This design was run with a modified .lib file in place of the original IHP SG13G2 PDK's. Gate delays, capacitances and power were changed (see the excerpt below), so these are not the results of the original IHP SG13G2. The PDK's .lef, .gds and wire RC files are unchanged.

[src/rtl/imm_gen_pkg.sv]
// -----------------------------------------------------------------------------
// imm_gen_pkg
//   Shared definitions for the pipelined immediate generator:
//     - imm_type_e : format codes reported alongside each immediate
//     - OPC_*      : RV32/RV64 base opcodes recognised by the decoder
//     - imm_dec_t  : decode result {imm, imm_type, illegal}; imm is carried at
//                    the widest supported XLEN and narrowed by the consumer
//     - sext32     : widens a 32-bit sign-carrying value to IMM_MAX_W bits
//   Optional feature macro: IMM_GEN_ZICSR_EN (consumed in imm_decode.sv).
// -----------------------------------------------------------------------------
package imm_gen_pkg;

   localparam int IMM_MAX_W = 64;

   typedef enum logic [2:0] {
      IMM_T_R = 3'd0,
      IMM_T_J = 3'd1,
      IMM_T_U = 3'd2,
      IMM_T_S = 3'd3,
      IMM_T_B = 3'd4,
      IMM_T_I = 3'd5,
      IMM_T_Z = 3'd6
   } imm_type_e;

   localparam logic [6:0] OPC_OP_IMM    = 7'b0010011;
   localparam logic [6:0] OPC_LOAD      = 7'b0000011;
   localparam logic [6:0] OPC_JALR      = 7'b1100111;
   localparam logic [6:0] OPC_OP_IMM_32 = 7'b0011011;
   localparam logic [6:0] OPC_STORE     = 7'b0100011;
   localparam logic [6:0] OPC_BRANCH    = 7'b1100011;
   localparam logic [6:0] OPC_LUI       = 7'b0110111;
   localparam logic [6:0] OPC_AUIPC     = 7'b0010111;
   localparam logic [6:0] OPC_JAL       = 7'b1101111;
   localparam logic [6:0] OPC_OP        = 7'b0110011;
   localparam logic [6:0] OPC_SYSTEM    = 7'b1110011;

   typedef struct packed {
      logic [IMM_MAX_W-1:0] imm;
      imm_type_e            imm_type;
      logic                 illegal;
   } imm_dec_t;

   // Every immediate format carries its sign in bit 31 of the assembled
   // 32-bit value, so one helper covers all of them.
   function automatic logic [IMM_MAX_W-1:0] sext32(input logic [31:0] v);
      return {{(IMM_MAX_W-32){v[31]}}, v};
   endfunction

endpackage

[src/rtl/imm_decode.sv]
// -----------------------------------------------------------------------------
// imm_decode
//   Purely combinational format classifier and immediate builder.
//   Parameters:
//     XLEN     : 32 or 64 (checked at elaboration)
//     RV64_OPS : 1 enables OP-IMM-32 (0011011) as I-type; needs XLEN=64
//   Ports:
//     instr_i [31:0] : instruction word
//     dec_o          : {imm (sign-extended to IMM_MAX_W), imm_type, illegal}
//   Macro IMM_GEN_ZICSR_EN: when defined, SYSTEM (1110011) decodes as type Z
//   with the CSR uimm (instr[19:15]) for funct3[2]=1, else imm 0. When not
//   defined SYSTEM is reported illegal like any unknown opcode.
// -----------------------------------------------------------------------------
module imm_decode
   import imm_gen_pkg::*;
#(
   parameter int XLEN     = 32,
   parameter int RV64_OPS = 0
) (
   input  logic [31:0] instr_i,
   output imm_dec_t    dec_o
);

   if (!(XLEN == 32 || XLEN == 64)) begin : g_bad_xlen
      $fatal(1, "imm_decode: XLEN must be 32 or 64");
   end
   if (RV64_OPS != 0 && XLEN != 64) begin : g_bad_rv64
      $fatal(1, "imm_decode: RV64_OPS=1 requires XLEN=64");
   end

   always_comb begin
      dec_o = '0;
      unique case (instr_i[6:0])
         OPC_OP_IMM, OPC_LOAD, OPC_JALR: begin
            dec_o.imm_type = IMM_T_I;
            dec_o.imm      = sext32({{20{instr_i[31]}}, instr_i[31:20]});
         end
         OPC_OP_IMM_32: begin
            if (RV64_OPS != 0) begin
               dec_o.imm_type = IMM_T_I;
               dec_o.imm      = sext32({{20{instr_i[31]}}, instr_i[31:20]});
            end else begin
               dec_o.illegal  = 1'b1;
            end
         end
         OPC_STORE: begin
            dec_o.imm_type = IMM_T_S;
            dec_o.imm      = sext32({{20{instr_i[31]}}, instr_i[31:25], instr_i[11:7]});
         end
         OPC_BRANCH: begin
            dec_o.imm_type = IMM_T_B;
            dec_o.imm      = sext32({{19{instr_i[31]}}, instr_i[31], instr_i[7],
                                     instr_i[30:25], instr_i[11:8], 1'b0});
         end
         OPC_LUI, OPC_AUIPC: begin
            dec_o.imm_type = IMM_T_U;
            dec_o.imm      = sext32({instr_i[31:12], 12'b0});
         end
         OPC_JAL: begin
            dec_o.imm_type = IMM_T_J;
            dec_o.imm      = sext32({{11{instr_i[31]}}, instr_i[31], instr_i[19:12],
                                     instr_i[20], instr_i[30:21], 1'b0});
         end
         OPC_OP: begin
            // Register-register ops carry no immediate but are legal.
            dec_o.imm_type = IMM_T_R;
         end
`ifdef IMM_GEN_ZICSR_EN
         OPC_SYSTEM: begin
            dec_o.imm_type = IMM_T_Z;
            // funct3[2] selects the immediate CSR forms (CSRRWI/SI/CI).
            if (instr_i[14]) begin
               dec_o.imm = {{(IMM_MAX_W-5){1'b0}}, instr_i[19:15]};
            end
         end
`else
         OPC_SYSTEM: begin
            dec_o.illegal = 1'b1;
         end
`endif
         default: begin
            dec_o.illegal = 1'b1;
         end
      endcase
   end

endmodule

[src/rtl/imm_gen_stage.sv]
// -----------------------------------------------------------------------------
// imm_gen_stage
//   Pipelined immediate generator between fetch and decode/execute. Each
//   accepted instruction is decoded by imm_decode and parked in a 2-entry
//   FIFO; the head entry is presented downstream.
//   Parameters: XLEN (32/64), RV64_OPS (0/1), passed to imm_decode.
//   Macro IMM_GEN_ZICSR_EN: forwarded behaviour of imm_decode (SYSTEM opcode).
//   Ports:
//     clk_i, rst_i        : clock (rising edge), async active-high reset
//     flush_w_i           : drop every buffered entry (branch redirect)
//     in_valid_w_i        : instr_w_i carries an instruction
//     in_ready_w_o        : stage can accept an instruction
//     instr_w_i [31:0]    : instruction word
//     out_valid_w_o       : head entry valid
//     out_ready_w_i       : consumer takes the head entry
//     imm_w_o [XLEN-1:0]  : head immediate
//     imm_type_w_o [2:0]  : head format code
//     instr_w_o [31:0]    : head instruction, passed through
//     illegal_w_o         : head opcode not recognised
//
//   Handshake: a transfer happens on a rising edge where valid and ready are
//   both high; valid never waits for ready. in_ready depends only on the
//   registered entry count, so there is no combinational path from
//   out_ready_w_i to in_ready_w_o. With two entries, a full stage still
//   streams one instruction per cycle because a pop at count 1 frees room
//   for that cycle's push.
// -----------------------------------------------------------------------------
module imm_gen_stage
   import imm_gen_pkg::*;
#(
   parameter int XLEN     = 32,
   parameter int RV64_OPS = 0
) (
   input  logic            clk_i,
   input  logic            rst_i,
   input  logic            flush_w_i,
   input  logic            in_valid_w_i,
   output logic            in_ready_w_o,
   input  logic [31:0]     instr_w_i,
   output logic            out_valid_w_o,
   input  logic            out_ready_w_i,
   output logic [XLEN-1:0] imm_w_o,
   output logic [2:0]      imm_type_w_o,
   output logic [31:0]     instr_w_o,
   output logic            illegal_w_o
);

   imm_dec_t        dec;
   logic [XLEN-1:0] dec_imm;

   imm_decode #(
      .XLEN     (XLEN),
      .RV64_OPS (RV64_OPS)
   ) u_decode (
      .instr_i (instr_w_i),
      .dec_o   (dec)
   );

   assign dec_imm = dec.imm[XLEN-1:0];

   // Bits above XLEN are copies of the sign bit and are simply not needed.
   if (XLEN < IMM_MAX_W) begin : g_imm_hi
      logic unused_imm_hi;
      assign unused_imm_hi = ^dec.imm[IMM_MAX_W-1:XLEN];
   end

   // Slot 0 is always the head; slot 1 only holds data at count 2.
   logic [1:0]      count_q;
   logic [XLEN-1:0] s0_imm_q,   s1_imm_q;
   logic [2:0]      s0_type_q,  s1_type_q;
   logic [31:0]     s0_instr_q, s1_instr_q;
   logic            s0_ill_q,   s1_ill_q;

   logic push;
   logic pop;

   assign in_ready_w_o  = (count_q != 2'd2);
   assign out_valid_w_o = (count_q != 2'd0);
   assign push          = in_valid_w_i && in_ready_w_o;
   assign pop           = out_valid_w_o && out_ready_w_i;

   always_ff @(posedge clk_i or posedge rst_i) begin
      if (rst_i) begin
         count_q    <= 2'd0;
         s0_imm_q   <= '0;
         s0_type_q  <= '0;
         s0_instr_q <= '0;
         s0_ill_q   <= 1'b0;
         s1_imm_q   <= '0;
         s1_type_q  <= '0;
         s1_instr_q <= '0;
         s1_ill_q   <= 1'b0;
      end else if (flush_w_i) begin
         // Flush beats any push or pop in the same cycle.
         count_q <= 2'd0;
      end else begin
         if (push && !pop) begin
            if (count_q == 2'd0) begin
               s0_imm_q   <= dec_imm;
               s0_type_q  <= dec.imm_type;
               s0_instr_q <= instr_w_i;
               s0_ill_q   <= dec.illegal;
            end else begin
               s1_imm_q   <= dec_imm;
               s1_type_q  <= dec.imm_type;
               s1_instr_q <= instr_w_i;
               s1_ill_q   <= dec.illegal;
            end
            count_q <= count_q + 2'd1;
         end else if (push && pop) begin
            // Only reachable at count 1: the new entry replaces the head.
            s0_imm_q   <= dec_imm;
            s0_type_q  <= dec.imm_type;
            s0_instr_q <= instr_w_i;
            s0_ill_q   <= dec.illegal;
         end else if (pop) begin
            s0_imm_q   <= s1_imm_q;
            s0_type_q  <= s1_type_q;
            s0_instr_q <= s1_instr_q;
            s0_ill_q   <= s1_ill_q;
            count_q    <= count_q - 2'd1;
         end
      end
   end

   // Gating by out_valid keeps the head outputs at zero whenever the buffer
   // is empty, including immediately on an asynchronous reset.
   assign imm_w_o      = out_valid_w_o ? s0_imm_q   : '0;
   assign imm_type_w_o = out_valid_w_o ? s0_type_q  : '0;
   assign instr_w_o    = out_valid_w_o ? s0_instr_q : '0;
   assign illegal_w_o  = out_valid_w_o ? s0_ill_q   : 1'b0;

endmodule

[config.mk]
export PLATFORM = ihp-sg13g2
export DESIGN_NAME = imm_gen_stage
export DESIGN_NICKNAME = d
export VERILOG_FILES = /design/src/rtl/imm_gen_pkg.sv /design/src/rtl/imm_decode.sv /design/src/rtl/imm_gen_stage.sv
export SDC_FILE = /design/constraint.sdc
export NUM_CORES = 1
export LEC_CHECK = 0
export BUFFER_PORTS_ARGS = -buffer_cell sg13g2_buf_2
export CAP_MARGIN = 40
export CORE_MARGIN = 20
export CORE_UTILIZATION = 24
export DETAILED_ROUTE_END_ITERATION = 10
export GPL_TIMING_DRIVEN = 0
export HOLD_SLACK_MARGIN = 0.15
export LIB_FILES = /design/modified/sg13g2_stdcell_typ_1p20V_25C.lib
export PLACE_DENSITY_LB_ADDON = 0.05
export SKIP_CTS_REPAIR_TIMING = 1
export SKIP_LAST_GASP = 1
export SLEW_MARGIN = 20
export SYNTH_ARGS = -nofsm -noshare
export SYNTH_HDL_FRONTEND = slang
export SYNTH_SLANG_ARGS = --single-unit
[constraint.sdc]
create_clock -name clk_i -period 3.1 [get_ports clk_i]
set_input_delay 0.465 -clock clk_i [delete_from_list [all_inputs] [get_ports clk_i]]
set_output_delay 0.465 -clock clk_i [all_outputs]
set_load 0.02 [all_outputs]
[ihp-sg13g2_excerpts/config.mk]
# Some lines of ihp-sg13g2/config.mk
# A value set with ?= is a default, which the design's own settings replace.
export DONT_USE_CELLS += \
sg13g2_lgcp_1 \
sg13g2_sighold \
sg13g2_slgcp_1 \
sg13g2_dfrbp_2
export IO_PLACER_V ?= Metal2
export IO_PLACER_H ?= Metal3
export MIN_ROUTING_LAYER    ?= Metal2
export MAX_ROUTING_LAYER    ?= Metal5
[ihp-sg13g2_excerpts/tech.lef]
# Some lines of ihp-sg13g2/lef/sg13g2_tech.lef
LAYER Metal2
  TYPE ROUTING ;
  DIRECTION VERTICAL ;
  PITCH 0.48 ;
  WIDTH 0.20 ;
END Metal2
LAYER Metal3
  TYPE ROUTING ;
  DIRECTION HORIZONTAL ;
  PITCH 0.42 ;
  WIDTH 0.20 ;
END Metal3
LAYER Metal4
  TYPE ROUTING ;
  DIRECTION VERTICAL ;
  PITCH 0.48 ;
  WIDTH 0.20 ;
END Metal4
LAYER Metal5
  TYPE ROUTING ;
  DIRECTION HORIZONTAL ;
  PITCH 0.42 ;
  WIDTH 0.20 ;
END Metal5
# Some lines of ihp-sg13g2/lef/sg13g2_stdcell.lef
SITE CoreSite
  CLASS CORE ;
  SIZE 0.48 BY 3.78 ;
END CoreSite
[ihp-sg13g2_excerpts/setRC.tcl]
# Some lines of ihp-sg13g2/setRC.tcl
# kohm/um and pF/um, for estimates until the routed wires are extracted.
set_layer_rc -layer Metal2 -resistance 2.53519E-03 -capacitance 1.69121E-04
set_layer_rc -layer Metal3 -resistance 1.54329E-03 -capacitance 1.82832E-04
set_layer_rc -layer Metal4 -resistance 6.31424E-04 -capacitance 1.66454E-04
set_layer_rc -layer Metal5 -resistance 6.84051E-04 -capacitance 8.57431E-05
set_wire_rc -signal -resistance 2.07259E-03 -capacitance 1.73072E-04
set_wire_rc -clock -resistance 2.48603E-03 -capacitance 1.44812E-04
[ihp-sg13g2_excerpts/modified/cells.lib]
/* modified .lib (not the original values) */
/* Excerpt of the modified library that the flow read. It holds, for a selection of cell families,
   the type with the most instances after synthesis of the first run. Some cells of the worst setup
   path after layout of the first run are included. Delay tables are given for some arcs of that
   path, cut to the rows and columns near its slews and loads. Further tables are examples, with
   their first few index points only. Other cells, attributes and tables are omitted. */
/* /design/modified/sg13g2_stdcell_typ_1p20V_25C.lib (modified) */
library (sg13g2_stdcell_typ_1p20V_25C) {
  delay_model : table_lookup;
  capacitive_load_unit (1,pf);
  leakage_power_unit : "1pW";
  time_unit : "1ns";
  voltage_unit : "1V";
  nom_voltage : 1.2;
  power_lut_template (POWER_7x7ds1) {
    variable_1 : input_transition_time;
    variable_2 : total_output_net_capacitance;
  }
  lu_table_template (TIMING_DELAY_7x7ds1) {
    variable_1 : input_net_transition;
    variable_2 : total_output_net_capacitance;
  }
  power_lut_template (passive_POWER_7x1ds1) {
    variable_1 : input_transition_time;
  }
  cell (sg13g2_a22oi_1) {
    area : 10.8486;
    cell_leakage_power : 136.088;
    pin (Y) {
      direction : "output";
      function : "!((A1*A2)+(B1*B2))";
      timing () {
        related_pin : "A1";
        timing_sense : negative_unate;
        timing_type : combinational;
        cell_rise (TIMING_DELAY_7x7ds1) {
          index_1 ("0.0186, 0.0966, 0.174");
          index_2 ("0.001, 0.0234");
          values ( \
            "0.048127, 0.165139", \
            "0.0730049, 0.194782", \
            "0.0877989, 0.219455" \
          );
        }
      }
    }
    pin (A1) {
      direction : "input";
      capacitance : 0.00276221;
    }
    pin (A2) {
      direction : "input";
      capacitance : 0.00275516;
    }
    pin (B1) {
      direction : "input";
      capacitance : 0.0027037;
    }
    pin (B2) {
      direction : "input";
      capacitance : 0.0026837;
    }
  }
  cell (sg13g2_and2_1) {
    area : 9.072;
    cell_leakage_power : 125.225;
    pin (X) {
      direction : "output";
      function : "(A*B)";
      timing () {
        related_pin : "B";
        timing_sense : positive_unate;
        timing_type : combinational;
        cell_fall (TIMING_DELAY_7x7ds1) {
          index_1 ("0.0966, 0.174, 0.3294");
          index_2 ("0.001, 0.0234, 0.039");
          values ( \
            "0.0603669, 0.0961105, 0.117933", \
            "0.0749344, 0.111514, 0.13341", \
            "0.0956114, 0.134347, 0.156241" \
          );
        }
      }
      internal_power () {
        related_pin : "B";
        rise_power (POWER_7x7ds1) {
          index_1 ("0.0186, 0.0966, 0.174");
          index_2 ("0.001, 0.0234");
          values ( \
            "0.00675434, 0.00710222", \
            "0.00654124, 0.00685266", \
            "0.00650242, 0.00676201" \
          );
        }
      }
    }
    pin (A) {
      direction : "input";
      capacitance : 0.00264426;
    }
    pin (B) {
      direction : "input";
      capacitance : 0.00263756;
    }
  }
  cell (sg13g2_buf_1) {
    area : 7.2576;
    cell_leakage_power : 91.5631;
    pin (X) {
      direction : "output";
      function : "A";
    }
    pin (A) {
      direction : "input";
      capacitance : 0.00215022;
    }
  }
  cell (sg13g2_buf_2) {
    area : 9.072;
    pin (X) {
      direction : "output";
      function : "A";
      timing () {
        related_pin : "A";
        timing_sense : positive_unate;
        timing_type : combinational;
        cell_fall (TIMING_DELAY_7x7ds1) {
          index_1 ("0.0186, 0.0966");
          index_2 ("0.001, 0.0468");
          values ( \
            "0.0323553, 0.064961", \
            "0.0515842, 0.084879" \
          );
        }
      }
    }
    pin (A) {
      direction : "input";
      capacitance : 0.0024883;
    }
  }
  cell (sg13g2_dfrbpq_1) {
    area : 48.9888;
    cell_leakage_power : 484.99;
    pin (Q) {
      direction : "output";
      function : "IQ";
      timing () {
        related_pin : "CLK";
        timing_sense : non_unate;
        timing_type : rising_edge;
        cell_fall (TIMING_DELAY_7x7ds1) {
          index_1 ("0.0186, 0.0966");
          index_2 ("0.001, 0.0234, 0.039");
          values ( \
            "0.126514, 0.171477, 0.199859", \
            "0.157353, 0.202419, 0.230914" \
          );
        }
      }
    }
    pin (CLK) {
      direction : "input";
      capacitance : 0.00362828;
      internal_power () {
        rise_power (passive_POWER_7x1ds1) {
          index_1 ("0.0186, 0.0966");
          values ( \
            "0.0086165, 0.00831519" \
          );
        }
      }
    }
    pin (D) {
      direction : "input";
      capacitance : 0.0018597;
    }
    pin (RESET_B) {
      direction : "input";
      capacitance : 0.00666352;
    }
    ff (IQ,IQN) {
      clear : "RESET_B'";
      clocked_on : "CLK";
      next_state : "D";
    }
  }
  cell (sg13g2_inv_1) {
    area : 5.4432;
    cell_leakage_power : 70.5636;
    pin (Y) {
      direction : "output";
      function : "!(A)";
    }
    pin (A) {
      direction : "input";
      capacitance : 0.00375636;
    }
  }
  cell (sg13g2_inv_4) {
    area : 10.8864;
    pin (Y) {
      direction : "output";
      function : "!(A)";
      timing () {
        related_pin : "A";
        timing_sense : negative_unate;
        timing_type : combinational;
        cell_fall (TIMING_DELAY_7x7ds1) {
          index_1 ("0.0966, 0.174, 0.3294");
          index_2 ("0.001, 0.0936");
          values ( \
            "0.0268635, 0.0988487", \
            "0.0335445, 0.127367", \
            "0.041878, 0.170062" \
          );
        }
      }
    }
    pin (A) {
      direction : "input";
      capacitance : 0.0146996;
    }
  }
  cell (sg13g2_mux2_1) {
    area : 18.144;
    cell_leakage_power : 241.412;
    pin (X) {
      direction : "output";
      function : "(!S*A0)+(S*A1)";
      timing () {
        related_pin : "A0";
        timing_sense : positive_unate;
        timing_type : combinational;
        cell_rise (TIMING_DELAY_7x7ds1) {
          index_1 ("0.0186, 0.0966, 0.174");
          index_2 ("0.001, 0.0234");
          values ( \
            "0.0443246, 0.0839456", \
            "0.0642493, 0.104057", \
            "0.0778078, 0.118117" \
          );
        }
      }
      internal_power () {
        related_pin : "S";
        rise_power (POWER_7x7ds1) {
          index_1 ("0.0186, 0.0966");
          index_2 ("0.001, 0.0234, 0.039");
          values ( \
            "0.0061722, 0.00643101, 0.00644971", \
            "0.00611009, 0.00635578, 0.00639549" \
          );
        }
      }
    }
    pin (A0) {
      direction : "input";
      capacitance : 0.00319763;
    }
    pin (A1) {
      direction : "input";
      capacitance : 0.0033173;
    }
    pin (S) {
      direction : "input";
      capacitance : 0.00580786;
    }
  }
  cell (sg13g2_nand2_1) {
    area : 7.2576;
    cell_leakage_power : 77.1833;
    pin (Y) {
      direction : "output";
      function : "!(A*B)";
      timing () {
        related_pin : "A";
        timing_sense : negative_unate;
        timing_type : combinational;
        cell_rise (TIMING_DELAY_7x7ds1) {
          index_1 ("0.0186, 0.0966");
          index_2 ("0.001, 0.0234, 0.039");
          values ( \
            "0.0179472, 0.0686196, 0.102776", \
            "0.0345274, 0.102315, 0.13769" \
          );
        }
      }
    }
    pin (A) {
      direction : "input";
      capacitance : 0.00271277;
    }
    pin (B) {
      direction : "input";
      capacitance : 0.00279943;
    }
  }
  cell (sg13g2_nor2_1) {
    area : 7.2576;
    cell_leakage_power : 72.9727;
    pin (Y) {
      direction : "output";
      function : "!(A+B)";
    }
    pin (A) {
      direction : "input";
      capacitance : 0.00398329;
    }
    pin (B) {
      direction : "input";
      capacitance : 0.00382397;
    }
  }
  cell (sg13g2_nor2_2) {
    area : 10.8864;
    pin (Y) {
      direction : "output";
      function : "!(A+B)";
      timing () {
        related_pin : "B";
        timing_sense : negative_unate;
        timing_type : combinational;
        cell_rise (TIMING_DELAY_7x7ds1) {
          index_1 ("0.0186, 0.0966, 0.174");
          index_2 ("0.039, 0.0648, 0.108");
          values ( \
            "0.104382, 0.158228, 0.2481", \
            "0.129546, 0.183769, 0.273897", \
            "0.152946, 0.208662, 0.299063" \
          );
        }
      }
    }
    pin (A) {
      direction : "input";
      capacitance : 0.00760235;
    }
    pin (B) {
      direction : "input";
      capacitance : 0.00734166;
    }
  }
  cell (sg13g2_o21ai_1) {
    area : 9.072;
    cell_leakage_power : 112.71;
    pin (Y) {
      direction : "output";
      function : "!((A1+A2)*B1)";
      timing () {
        related_pin : "A1";
        timing_sense : negative_unate;
        timing_type : combinational;
        cell_rise (TIMING_DELAY_7x7ds1) {
          index_1 ("0.0186, 0.0966");
          index_2 ("0.001, 0.0234");
          values ( \
            "0.0521364, 0.174429", \
            "0.0743717, 0.199705" \
          );
        }
      }
    }
    pin (A1) {
      direction : "input";
      capacitance : 0.00296696;
    }
    pin (A2) {
      direction : "input";
      capacitance : 0.00293973;
    }
    pin (B1) {
      direction : "input";
      capacitance : 0.00282447;
    }
  }
  cell (sg13g2_or2_1) {
    area : 9.072;
    cell_leakage_power : 81.5754;
    pin (X) {
      direction : "output";
      function : "(A+B)";
      timing () {
        related_pin : "A";
        timing_sense : positive_unate;
        timing_type : combinational;
        cell_rise (TIMING_DELAY_7x7ds1) {
          index_1 ("0.0186, 0.0966");
          index_2 ("0.001, 0.0234, 0.039");
          values ( \
            "0.0293107, 0.0636173, 0.0862025", \
            "0.0486358, 0.0832146, 0.105827" \
          );
        }
      }
    }
    pin (A) {
      direction : "input";
      capacitance : 0.00325875;
    }
    pin (B) {
      direction : "input";
      capacitance : 0.0030322;
    }
  }
}
# results with the modified .lib
**Use of the excerpt's cells after synthesis of the first run**

Cells by type:

| cell type | number | area of all instances (um^2) |
|---|---|---|
| dfrbpq_1 | 138 | 6760.5 |
| mux2_1 | 90 | 1633.0 |
| and2_1 | 74 | 671.3 |
| nand2_1 | 69 | 500.8 |
| a22oi_1 | 52 | 564.1 |
| o21ai_1 | 50 | 453.6 |
| inv_1 | 43 | 234.1 |
| buf_1 | 28 | 203.2 |
| nor2_1 | 25 | 181.4 |
| buf_2 | 14 | 127.0 |
| or2_1 | 4 | 36.3 |
| inv_4 | 1 | 10.9 |
| nor2_2 | 1 | 10.9 |
| types not in the excerpt (19) | 80 | 968.9 |
| all cells | 669 | 12355.9 |

**Cell delays on the worst setup path of the routed design of the first run**

With extracted wires. A load is pins plus wire; the timer also models wire resistance, so a delay can differ from the table's value at that load.

- Path type: reg2out
- Clock arrival at the launching flip-flop: 0.1768 ns

Arcs:

| cell type | pins | edge in and out | wire delay to the input (ns) | input transition (ns) | fanout | load (pF) | cell delay (ns) |
|---|---|---|---|---|---|---|---|
| dfrbpq_1 | CLK to Q | rise to fall | 0.0000 | 0.0149 | 1 | 0.0036 | 0.1303 |
| buf_2 | A to X | fall to fall | 0.0000 | 0.0176 | 5 | 0.0252 | 0.0490 |
| nor2_2 | B to Y | fall to rise | 0.0002 | 0.0266 | 7 | 0.0735 | 0.1773 |
| inv_4 | A to Y | rise to fall | 0.0009 | 0.2250 | 3 | 0.0277 | 0.0661 |
| buf_1 | A to X | fall to fall | 0.0003 | 0.0490 | 8 | 0.0541 | 0.0999 |
| buf_1 | A to X | fall to fall | 0.0014 | 0.0910 | 3 | 0.0224 | 0.0724 |
| buf_1 | A to X | fall to fall | 0.0004 | 0.0415 | 8 | 0.0627 | 0.1066 |
| and2_1 | B to X | fall to fall | 0.0011 | 0.1052 | 1 | 0.0158 | 0.0856 |
| buf_2 | A to X | fall to fall | 0.0003 | 0.0368 | 1 | 0.0241 | 0.0532 |

- Arrival: 1.0222 ns
- Required time: 2.6350 ns
- Path slack: 1.6128 ns

# results with the modified .lib
==> results_dict.tcl, run 1 <==
set metrics [dict create \
    status "finished, violations left" \
    violations "fanout limit" \
    drc 0 \
    fin_nets 920 \
    cts.reportedPaths.clkPinSlew_ns 0.01 \
    vias_per_cell 6.19 \
    gp_congestion 0.522 \
    cts_made_buffers 49 \
    seq_area_frac_synth_pct 54.7 \
    die_area_sq_um 71200 \
    fmax_mhz 672 \
    drv_fanout 1 \
    required_ns 2.63 \
    io_buffer_count 100 \
    setup_viol 0 \
    dr_total_vias 5517 \
    core_sq_um 50500 \
    worstPathMaxFanout 8 \
    cts_tree "done" \
    p_per_area_nw_per_um2 323 \
    fin_crit_ns 1.49 \
    antenna_cells 0 \
    initial_core_util_pct 24.5 \
    wl_metal4_um 355 \
    worstSkewPairLatency_ns 0.18 \
    die_h_um 267 \
    fin_tns_setup_ns 0 \
    hold_class "register to register" \
    power_mw 4.93 \
    first_global_vias 6191 \
    cts_sinks 138 \
    synth.most_common_cell "dfrbpq_1" \
    grt_remaining_overflow 0 \
    antenna_found_initial 0 \
    cts-root-buf "buf_8" \
    drt-metal2-wl_mm 18.2 \
    io_pins 107 \
    max_slew_margin_pct 88.5 \
    ys.flop_type "dfrbpq_1" \
    clockBufferDepth 3 \
    area_growth_syn_to_layout_pct 23.7 \
    num_rows 59 \
    drive_above_1_share_pct 20.8 \
    syn_inst 669 \
    max_cap_violations 0 \
    yosysUniqueCellTypes 32 \
    crit_arrival_ns 1.02 \
    syn-cell-area_sq_um 12400 \
    cts.htree.levels 5 \
    postRouteWirelength_mm 34.6 \
    yosysWarnings 1 \
    synth.avg_cell_area_sq_um 18.5 \
    worst_pin_slew_ns 0.289 \
    skew_ns 0.00402 \
    syn_nets 706 \
    drt_iter0_markers 208 \
    yosysTopAreaCellShare_pct 54.7 \
    die_width_um 267 \
    post-dp-hpwl_mm 27.7 \
    start_kind "register" \
    ys_seq_elements 138 \
    synth.area.top_cells "dfrbpq_1, mux2_1, and2_1" \
    grt_max_degree 17 \
    synth_largest_area_cell "dfrbpq_1" \
    drtPass1Iterations 4 \
    track_usage_pct 6.47 \
    synth_common_cells "dfrbpq_1, mux2_1, and2_1" \
    worstSetupEndpointType "output pin" \
    slew_viol_final 0 \
    wl_per_cell_um 38.9 \
    dr_wl_metal3_mm 16.1 \
    antenna_left 0 \
    fin_crit_sh_pct 48.0 \
    rsz0062_at_grt "false" \
    grt_pass1_wl_mm 50.5 \
    ir_drop_mv 5.43 \
    leakagePower_nw 2010 \
    taps 0 \
    critPathKind "register to output pin" \
    hold_viol 0 \
]
==> where the power goes <==
part | switching, mW | internal, mW
clock | 0.718 | 1.22
combinational | 0.371 | 0.251
sequential | 0.117 | 2.26
total | 1.21 | 3.73
==> flip-flops by register name, summed over array words and instances (netlist names) <==
| register | flops |
|---|---|
| s0_type_q | 3 |
| s1_type_q | 3 |
| s1_imm_q | 32 |
| s0_instr_q | 32 |
| s1_ill_q | 1 |
| count_q | 2 |
| s1_instr_q | 32 |
| s0_ill_q | 1 |
| s0_imm_q | 32 |
==> layer usage <==
layer,vias to the layer above,global-route usage (%),share of wire [%]
Metal1,2827,-,-
Metal2,2632,15.5,52
Metal3,58,10.8,47
Metal4,0,0.0602,1.0
Metal5,-,0,0
==> layout by cell type, fill, tap and decap left out, types with 8 or more instances in the layout <==
master and n:
buf_8 34, o21ai_1 50, mux2_1 90, a21o_1 20, buf_16 17, dfrbpq_1 138, inv_1 52, buf_2 114
and2_1 74, nand2_1 69, a21oi_1 14, buf_4 8, nor2_1 25, a22oi_1 52, buf_1 91
==> cell families after synthesis <==
family | after synthesis | synth area share, %
buffers and inverters | 96 | 6.15
AND/OR/NAND/NOR | 204 | 14.0
multiplexers | 90 | 13.2
AO/OA/AOI/OAI | 141 | 11.9
flip-flops | 138 | 54.7
==> area by class of cell <==
cell class | count | area (sq um)
Clock inverter | 10 | 54.4
Fill cell | 3362 | 35200
Buffer | 52 | 515
Inverter | 44 | 247
Multi-Input combinational cell | 435 | 4840
Clock buffer | 49 | 1500
Timing Repair Buffer | 163 | 1360
Sequential cell | 138 | 6760
==> stage by stage <==
| step | utilization (%) | setup WS, ns | hold slack [ns] | area [sq um] | cells |
|---|---|---|---|---|---|
| 2_1_floorplan | - | 1.19 | 0.209 | 12400 | 669 |
| 3_3_place_gp | 26.3 | 0.613 | 0.216 | 13300 | 769 |
| 3_5_place_dp | 27.2 | 1.60 | 0.221 | 13700 | 832 |
| 4_1_cts | 30.2 | 1.55 | 0.225 | 15300 | 891 |
| 5_1_grt | 30.2 | 1.49 | 0.231 | 15300 | 891 |
| 6_report | 30.2 | 1.61 | 0.225 | 15300 | 891 |
==> critical path, stage by stage (launching register included) <==
cell and delay (ns):
dfrbpq_1 0.13, buf_2 0.05, nor2_2 0.18, inv_4 0.07
buf_1 0.10, buf_1 0.07, buf_1 0.11, and2_1 0.09
buf_2 0.05
==> path summary, 6_finish.rpt <==
kind	startpoint	end	slack [ns]	cells after the start
min in group asynchronous	rst_i	s1_instr_q[28]	0.55	3
max reg2reg	count_q[1]	s0_imm_q[0]	1.79	11
max in group asynchronous	rst_i	s0_imm_q[25]	2.13	6
min	s0_instr_q[27]	s0_instr_q[27]	0.23	2
max	count_q[1]	instr_w_o[24]	1.61	8
min reg2reg	s0_instr_q[27]	s0_instr_q[27]	0.23	2
Note: power is estimated with default switching activity, not from simulation.
==> inputs of run 2 (changes only) <==
- clock period: 3.1 -> 1.5 ns (I/O delays scaled with it)
# results with the modified .lib
==> run 2 against run 1 <==
Against the previous run:
- the run still ends with fanout limit unresolved
- hold slack got worse by 0.060 ns
- core utilization rose by 0.15 points
- first-iteration DRC count fell by 8.7%
- setup slack got worse by 1.4 ns
- wire length is 2.6% higher
- power increased by 110%
- highest routed layer unchanged
==> results_dict.tcl, run 2 (synthesis results as in run 1) <==
set metrics [dict create \
    fin_crit_sh_pct 87.6 \
    initial_core_util_pct 24.5 \
    cts.reportedPaths.clkPinSlew_ns 0.02 \
    status "finished, violations left" \
    worstSetupEndpointType "register" \
    final_cell_count_no_fill 896 \
    drc 0 \
    antenna_cells 0 \
    gp_congestion 0.524 \
    p_per_area_nw_per_um2 665 \
    cts_sinks 138 \
    fin_nets 925 \
    pre_cts_ws_ns 0.157 \
    vias_per_cell 6.23 \
    cts.htree.levels 5 \
    cp_top_family "buffers and inverters" \
    drt-metal2-wl_mm 18.7 \
    pwr-share-seq_pct 48.1 \
    hold_class "input port to register" \
    drv_fanout 1 \
    max_cap_violations 0 \
    drtPass1Iterations 4 \
    clockBufferDepth 3 \
    dr_wl_metal3_mm 16.5 \
    hold_viol 0 \
    mostFrequentLayoutCell "dfrbpq_1" \
    taps 0 \
    io_buffer_count 100 \
    first_global_vias 6025 \
    core_sq_um 50500 \
    fin_crit_ns 1.31 \
    num_rows 59 \
    post-dp-hpwl_mm 28.2 \
    antenna_left 0 \
    fin_tns_setup_ns 0 \
    track_usage_pct 6.60 \
    crit_chain "buf_2, nor2_2, inv_4, buf_1, mux2_1, nor2b_1, buf_4, buf_4, buf_1, mux2_1, a21o_1" \
    critPathKind "register to register" \
    wl_metal4_um 348 \
    skew_ns 0.00630 \
    p_int_mw 7.71 \
    antenna_found_initial 0 \
    violations "fanout limit" \
    drt_iter0_markers 190 \
    fillCellCount 3399 \
    cts_tree "done" \
    dr_total_vias 5578 \
    leakagePower_nw 1990 \
    grt_remaining_overflow 0 \
    finalCoreUtilization_pct 30.4 \
    required_ns 1.58 \
    crit_arrival_ns 1.40 \
    drive_above_1_share_pct 20.6 \
    worst_path_max_delay_cell "nor2_2" \
    hold-worst-slack_ns 0.165 \
    net-switching-power_mw 2.51 \
    slew_viol_final 0 \
    area_growth_syn_to_layout_pct 24.3 \
    worst_slack_ns 0.186 \
    die_h_um 267 \
    die_width_um 267 \
    start_kind "register" \
    ir_drop_mv 7.16 \
    max_slew_margin_pct 88.6 \
    die_area_sq_um 71200 \
    grt_max_degree 17 \
    slowest_delay_ns 0.18 \
    dp.cells 833 \
    worst_pin_slew_ns 0.285 \
    cts-root-buf "buf_8" \
    clkPwrFrac_pct 39.2 \
    fmax_mhz 761 \
    grt_pass1_wl_mm 51.0 \
    cts_made_buffers 49 \
    rsz0062_at_grt "false" \
    io_pins 107 \
    combPwrFrac_pct 12.7 \
    layout_common_cells "dfrbpq_1, buf_2, buf_1" \
    setup_viol 0 \
    p_sw_share_pct 24.6 \
    worstPathMaxFanout 8 \
    worstSkewPairLatency_ns 0.18 \
    cp_num_buf_inv 6 \
    postRouteWirelength_mm 35.5 \
    wl_per_cell_um 39.7 \
]
## run 2: cell types whose count changed in the layout (fill, tap and decap cells not counted), sizes merged
cell         before  now
buf             264  265
dlygate4sd3       0    4
## run 2: layer usage
layer | track usage, % | share of wire, %
Metal2 | 15.8 | 53
Metal3 | 11.1 | 46
Metal4 | 0 | 0.98
Metal5 | 0 | 0
## run 2: final cells by class
| type | count | area, sq um | area share, % |
|---|---|---|---|
| Sequential cell | 138 | 6760 | 44.0 |
| Buffer | 52 | 515 | 3.35 |
| Multi-Input combinational cell | 435 | 4840 | 31.5 |
| Clock buffer | 49 | 1500 | 9.79 |
| Timing Repair Buffer | 168 | 1440 | 9.36 |
| Inverter | 44 | 250 | 1.63 |
| Clock inverter | 10 | 54.4 | 0.354 |
## run 2: path summary, 6_finish.rpt
path | start | endpoint | slack [ns] | cells after the start
setup reg to reg | count_q[1] | s0_imm_q[5] | 0.19 | 11
hold / removal | flush_w_i | count_q[0] | 0.17 | 2
hold reg to reg | s1_instr_q[26] | s1_instr_q[26] | 0.22 | 2
min in group asynchronous | rst_i | s1_imm_q[27] | 0.37 | 4
max in group asynchronous | rst_i | s0_imm_q[31] | 0.76 | 6
setup / recovery | count_q[1] | s0_imm_q[5] | 0.19 | 11
## run 2: power groups by stage
stage | Sequential (mW) | Combinational, mW | Clock (mW)
CTS | 4.92 | 1.33 | 4.05
global placement | 4.92 | 1.26 | 0
global route | 4.98 | 1.47 | 4.24
finish | 4.91 | 1.30 | 4.01
detailed placement | 4.93 | 1.33 | 0
floorplan | 4.85 | 0.843 | 0
## run 2: metrics by stage
step	area (sq um)	total power, mW
finish	15400	10.2
global route	15400	10.7
CTS	15300	10.3
detailed placement	13700	6.26
global placement	13300	6.18
floorplan	12400	5.69
==> inputs of run 3 (changes only) <==
- BUFFER_PORTS_ARGS: -buffer_cell sg13g2_buf_2 -> -buffer_cell sg13g2_buf_4
# results with the modified .lib
==> run 3 against run 2 <==
Against the previous run:
- the flow still finishes with violations (fanout limit)
- power grew 0.94%
- clock power is essentially flat
- sequential power is essentially flat
==> results_dict.tcl, run 3 (synthesis results as in run 1) <==
set metrics [dict create \
    status "finished, violations left" \
    violations "fanout limit" \
    die_h_um 267 \
    mostFrequentLayoutCell "dfrbpq_1" \
    drtPass1Iterations 4 \
    reg2reg_depth 11 \
    worstPathMaxFanout 8 \
    worst_pin_slew_ns 0.277 \
    first_global_vias 6129 \
    antenna_cells 0 \
    fin_crit_sh_pct 88.7 \
    cts-root-buf "buf_8" \
    worstSkewPairLatency_ns 0.18 \
    wl_per_cell_um 39.4 \
    hold_depth 2 \
    cts_sinks 138 \
    max_cap_violations 0 \
    postRouteWirelength_mm 35.5 \
    fillCellCount 3303 \
    core_sq_um 50500 \
    hold_viol 0 \
    drt_iter0_markers 169 \
    post-dp-hpwl_mm 28.3 \
    pwr-share-seq_pct 47.6 \
    grt_max_degree 17 \
    fin_tns_setup_ns 0 \
    start_kind "register" \
    num_rows 59 \
    p_sw_share_pct 24.5 \
    fmax_mhz 752 \
    cts_made_buffers 49 \
    area_growth_syn_to_layout_pct 29.2 \
    gp_congestion 0.523 \
    slew_viol_final 0 \
    rsz0062_at_grt "false" \
    dp.cells 832 \
    clockBufferDepth 3 \
    p_int_mw 7.79 \
    worstSetupEndpointType "register" \
    io_buffer_count 100 \
    drive_above_1_share_pct 20.6 \
    cts_tree "done" \
    p_per_area_nw_per_um2 646 \
    max_slew_margin_pct 89.0 \
    antenna_left 0 \
    grt_pass1_wl_mm 50.8 \
    final_cell_count_no_fill 899 \
    grt_remaining_overflow 0 \
    ir_drop_mv 9.10 \
    critPathKind "register to register" \
    cts.reportedPaths.clkPinSlew_ns 0.02 \
    fin_crit_ns 1.33 \
    track_usage_pct 6.54 \
    die_width_um 267 \
    multi_input_area_sq_um 4840 \
    io_pins 107 \
    drv_fanout 1 \
    cts.htree.levels 5 \
    net-switching-power_mw 2.52 \
    skew_ns 0.00275 \
    leakagePower_nw 1990 \
    fin_nets 928 \
    ff_latch_area_sq_um 6760 \
    vias_per_cell 6.18 \
    hold_class "input port to register" \
    die_area_sq_um 71200 \
    required_ns 1.58 \
    dr_total_vias 5552 \
    antenna_found_initial 0 \
    initial_core_util_pct 24.5 \
    drc 0 \
    layout_common_cells "dfrbpq_1, buf_4, buf_1" \
    crit_arrival_ns 1.41 \
    taps 0 \
    combPwrFrac_pct 13.5 \
    clkPwrFrac_pct 38.9 \
    setup_viol 0 \
]
run 3: changes by cell type in the layout (fill, tap and decap cells not counted), sizes merged:
cell	delta
buf	-1
dlygate4sd3	+4
run 3: cell type report:
| cell class | instances | share of cell area (%) |
|---|---|---|
| Clock buffer | 49 | 9.42 |
| Buffer | 52 | 3.23 |
| Timing Repair Buffer | 171 | 12.8 |
| Sequential cell | 138 | 42.4 |
| Inverter | 44 | 1.57 |
| Clock inverter | 10 | 0.341 |
| Multi-Input combinational cell | 435 | 30.3 |
run 3: worst max-delay path, stage by stage, from the launching register on:
cell and delay, ns:
dfrbpq_1 0.13, buf_2 0.05, nor2_2 0.19, inv_4 0.07, buf_1 0.12, mux2_1 0.11
nor2b_1 0.07, buf_4 0.07, buf_4 0.05, buf_1 0.15, mux2_1 0.12, a21o_1 0.09
run 3: worst paths after layout:
| kind | startpoint | to | slack, ns |
|---|---|---|---|
| hold reg to reg | s1_imm_q[1] | s1_imm_q[1] | 0.22 |
| min in group asynchronous | rst_i | s1_imm_q[22] | 0.38 |
| max in group asynchronous | rst_i | s1_imm_q[21] | 0.77 |
| setup / recovery | count_q[1] | s0_imm_q[0] | 0.17 |
| hold / removal | flush_w_i | count_q[0] | 0.17 |
| setup reg to reg | count_q[1] | s0_imm_q[0] | 0.17 |
run 3: per-layer routing:
metal / part of all wire, % / routed length [um] / GRT usage [%] / vias to the layer above
Metal4: 1.0 / 369 / 0 / 8
Metal2: 52 / 18600 / 15.6 / 2635
Metal1: - / - / - / 2839
Metal3: 46 / 16500 / 11.0 / 70
Metal5: 0.079 / 28 / 0 / -
run 3: stage by stage:
step | util (%) | area (sq um) | hold WS [ns] | worst slack, ns | power [mW]
global route | 31.6 | 16000 | 0.150 | 0.0498 | 10.8
finish | 31.6 | 16000 | 0.169 | 0.170 | 10.3
global placement | 27.3 | 13800 | 0.216 | 0.0994 | 6.27
floorplan | - | 12400 | 0.209 | 0.465 | 5.69
CTS | 31.3 | 15800 | 0.145 | 0.141 | 10.4
detailed placement | 28.2 | 14300 | 0.220 | 0.150 | 6.35
run 3: power groups by stage:
stage	clock network, mW	logic (mW)	registers [mW]
finish	4.01	1.40	4.91
floorplan	0	0.843	4.85
detailed placement	0	1.42	4.93
global placement	0	1.34	4.92
CTS	4.06	1.42	4.92
global route	4.23	1.56	4.97
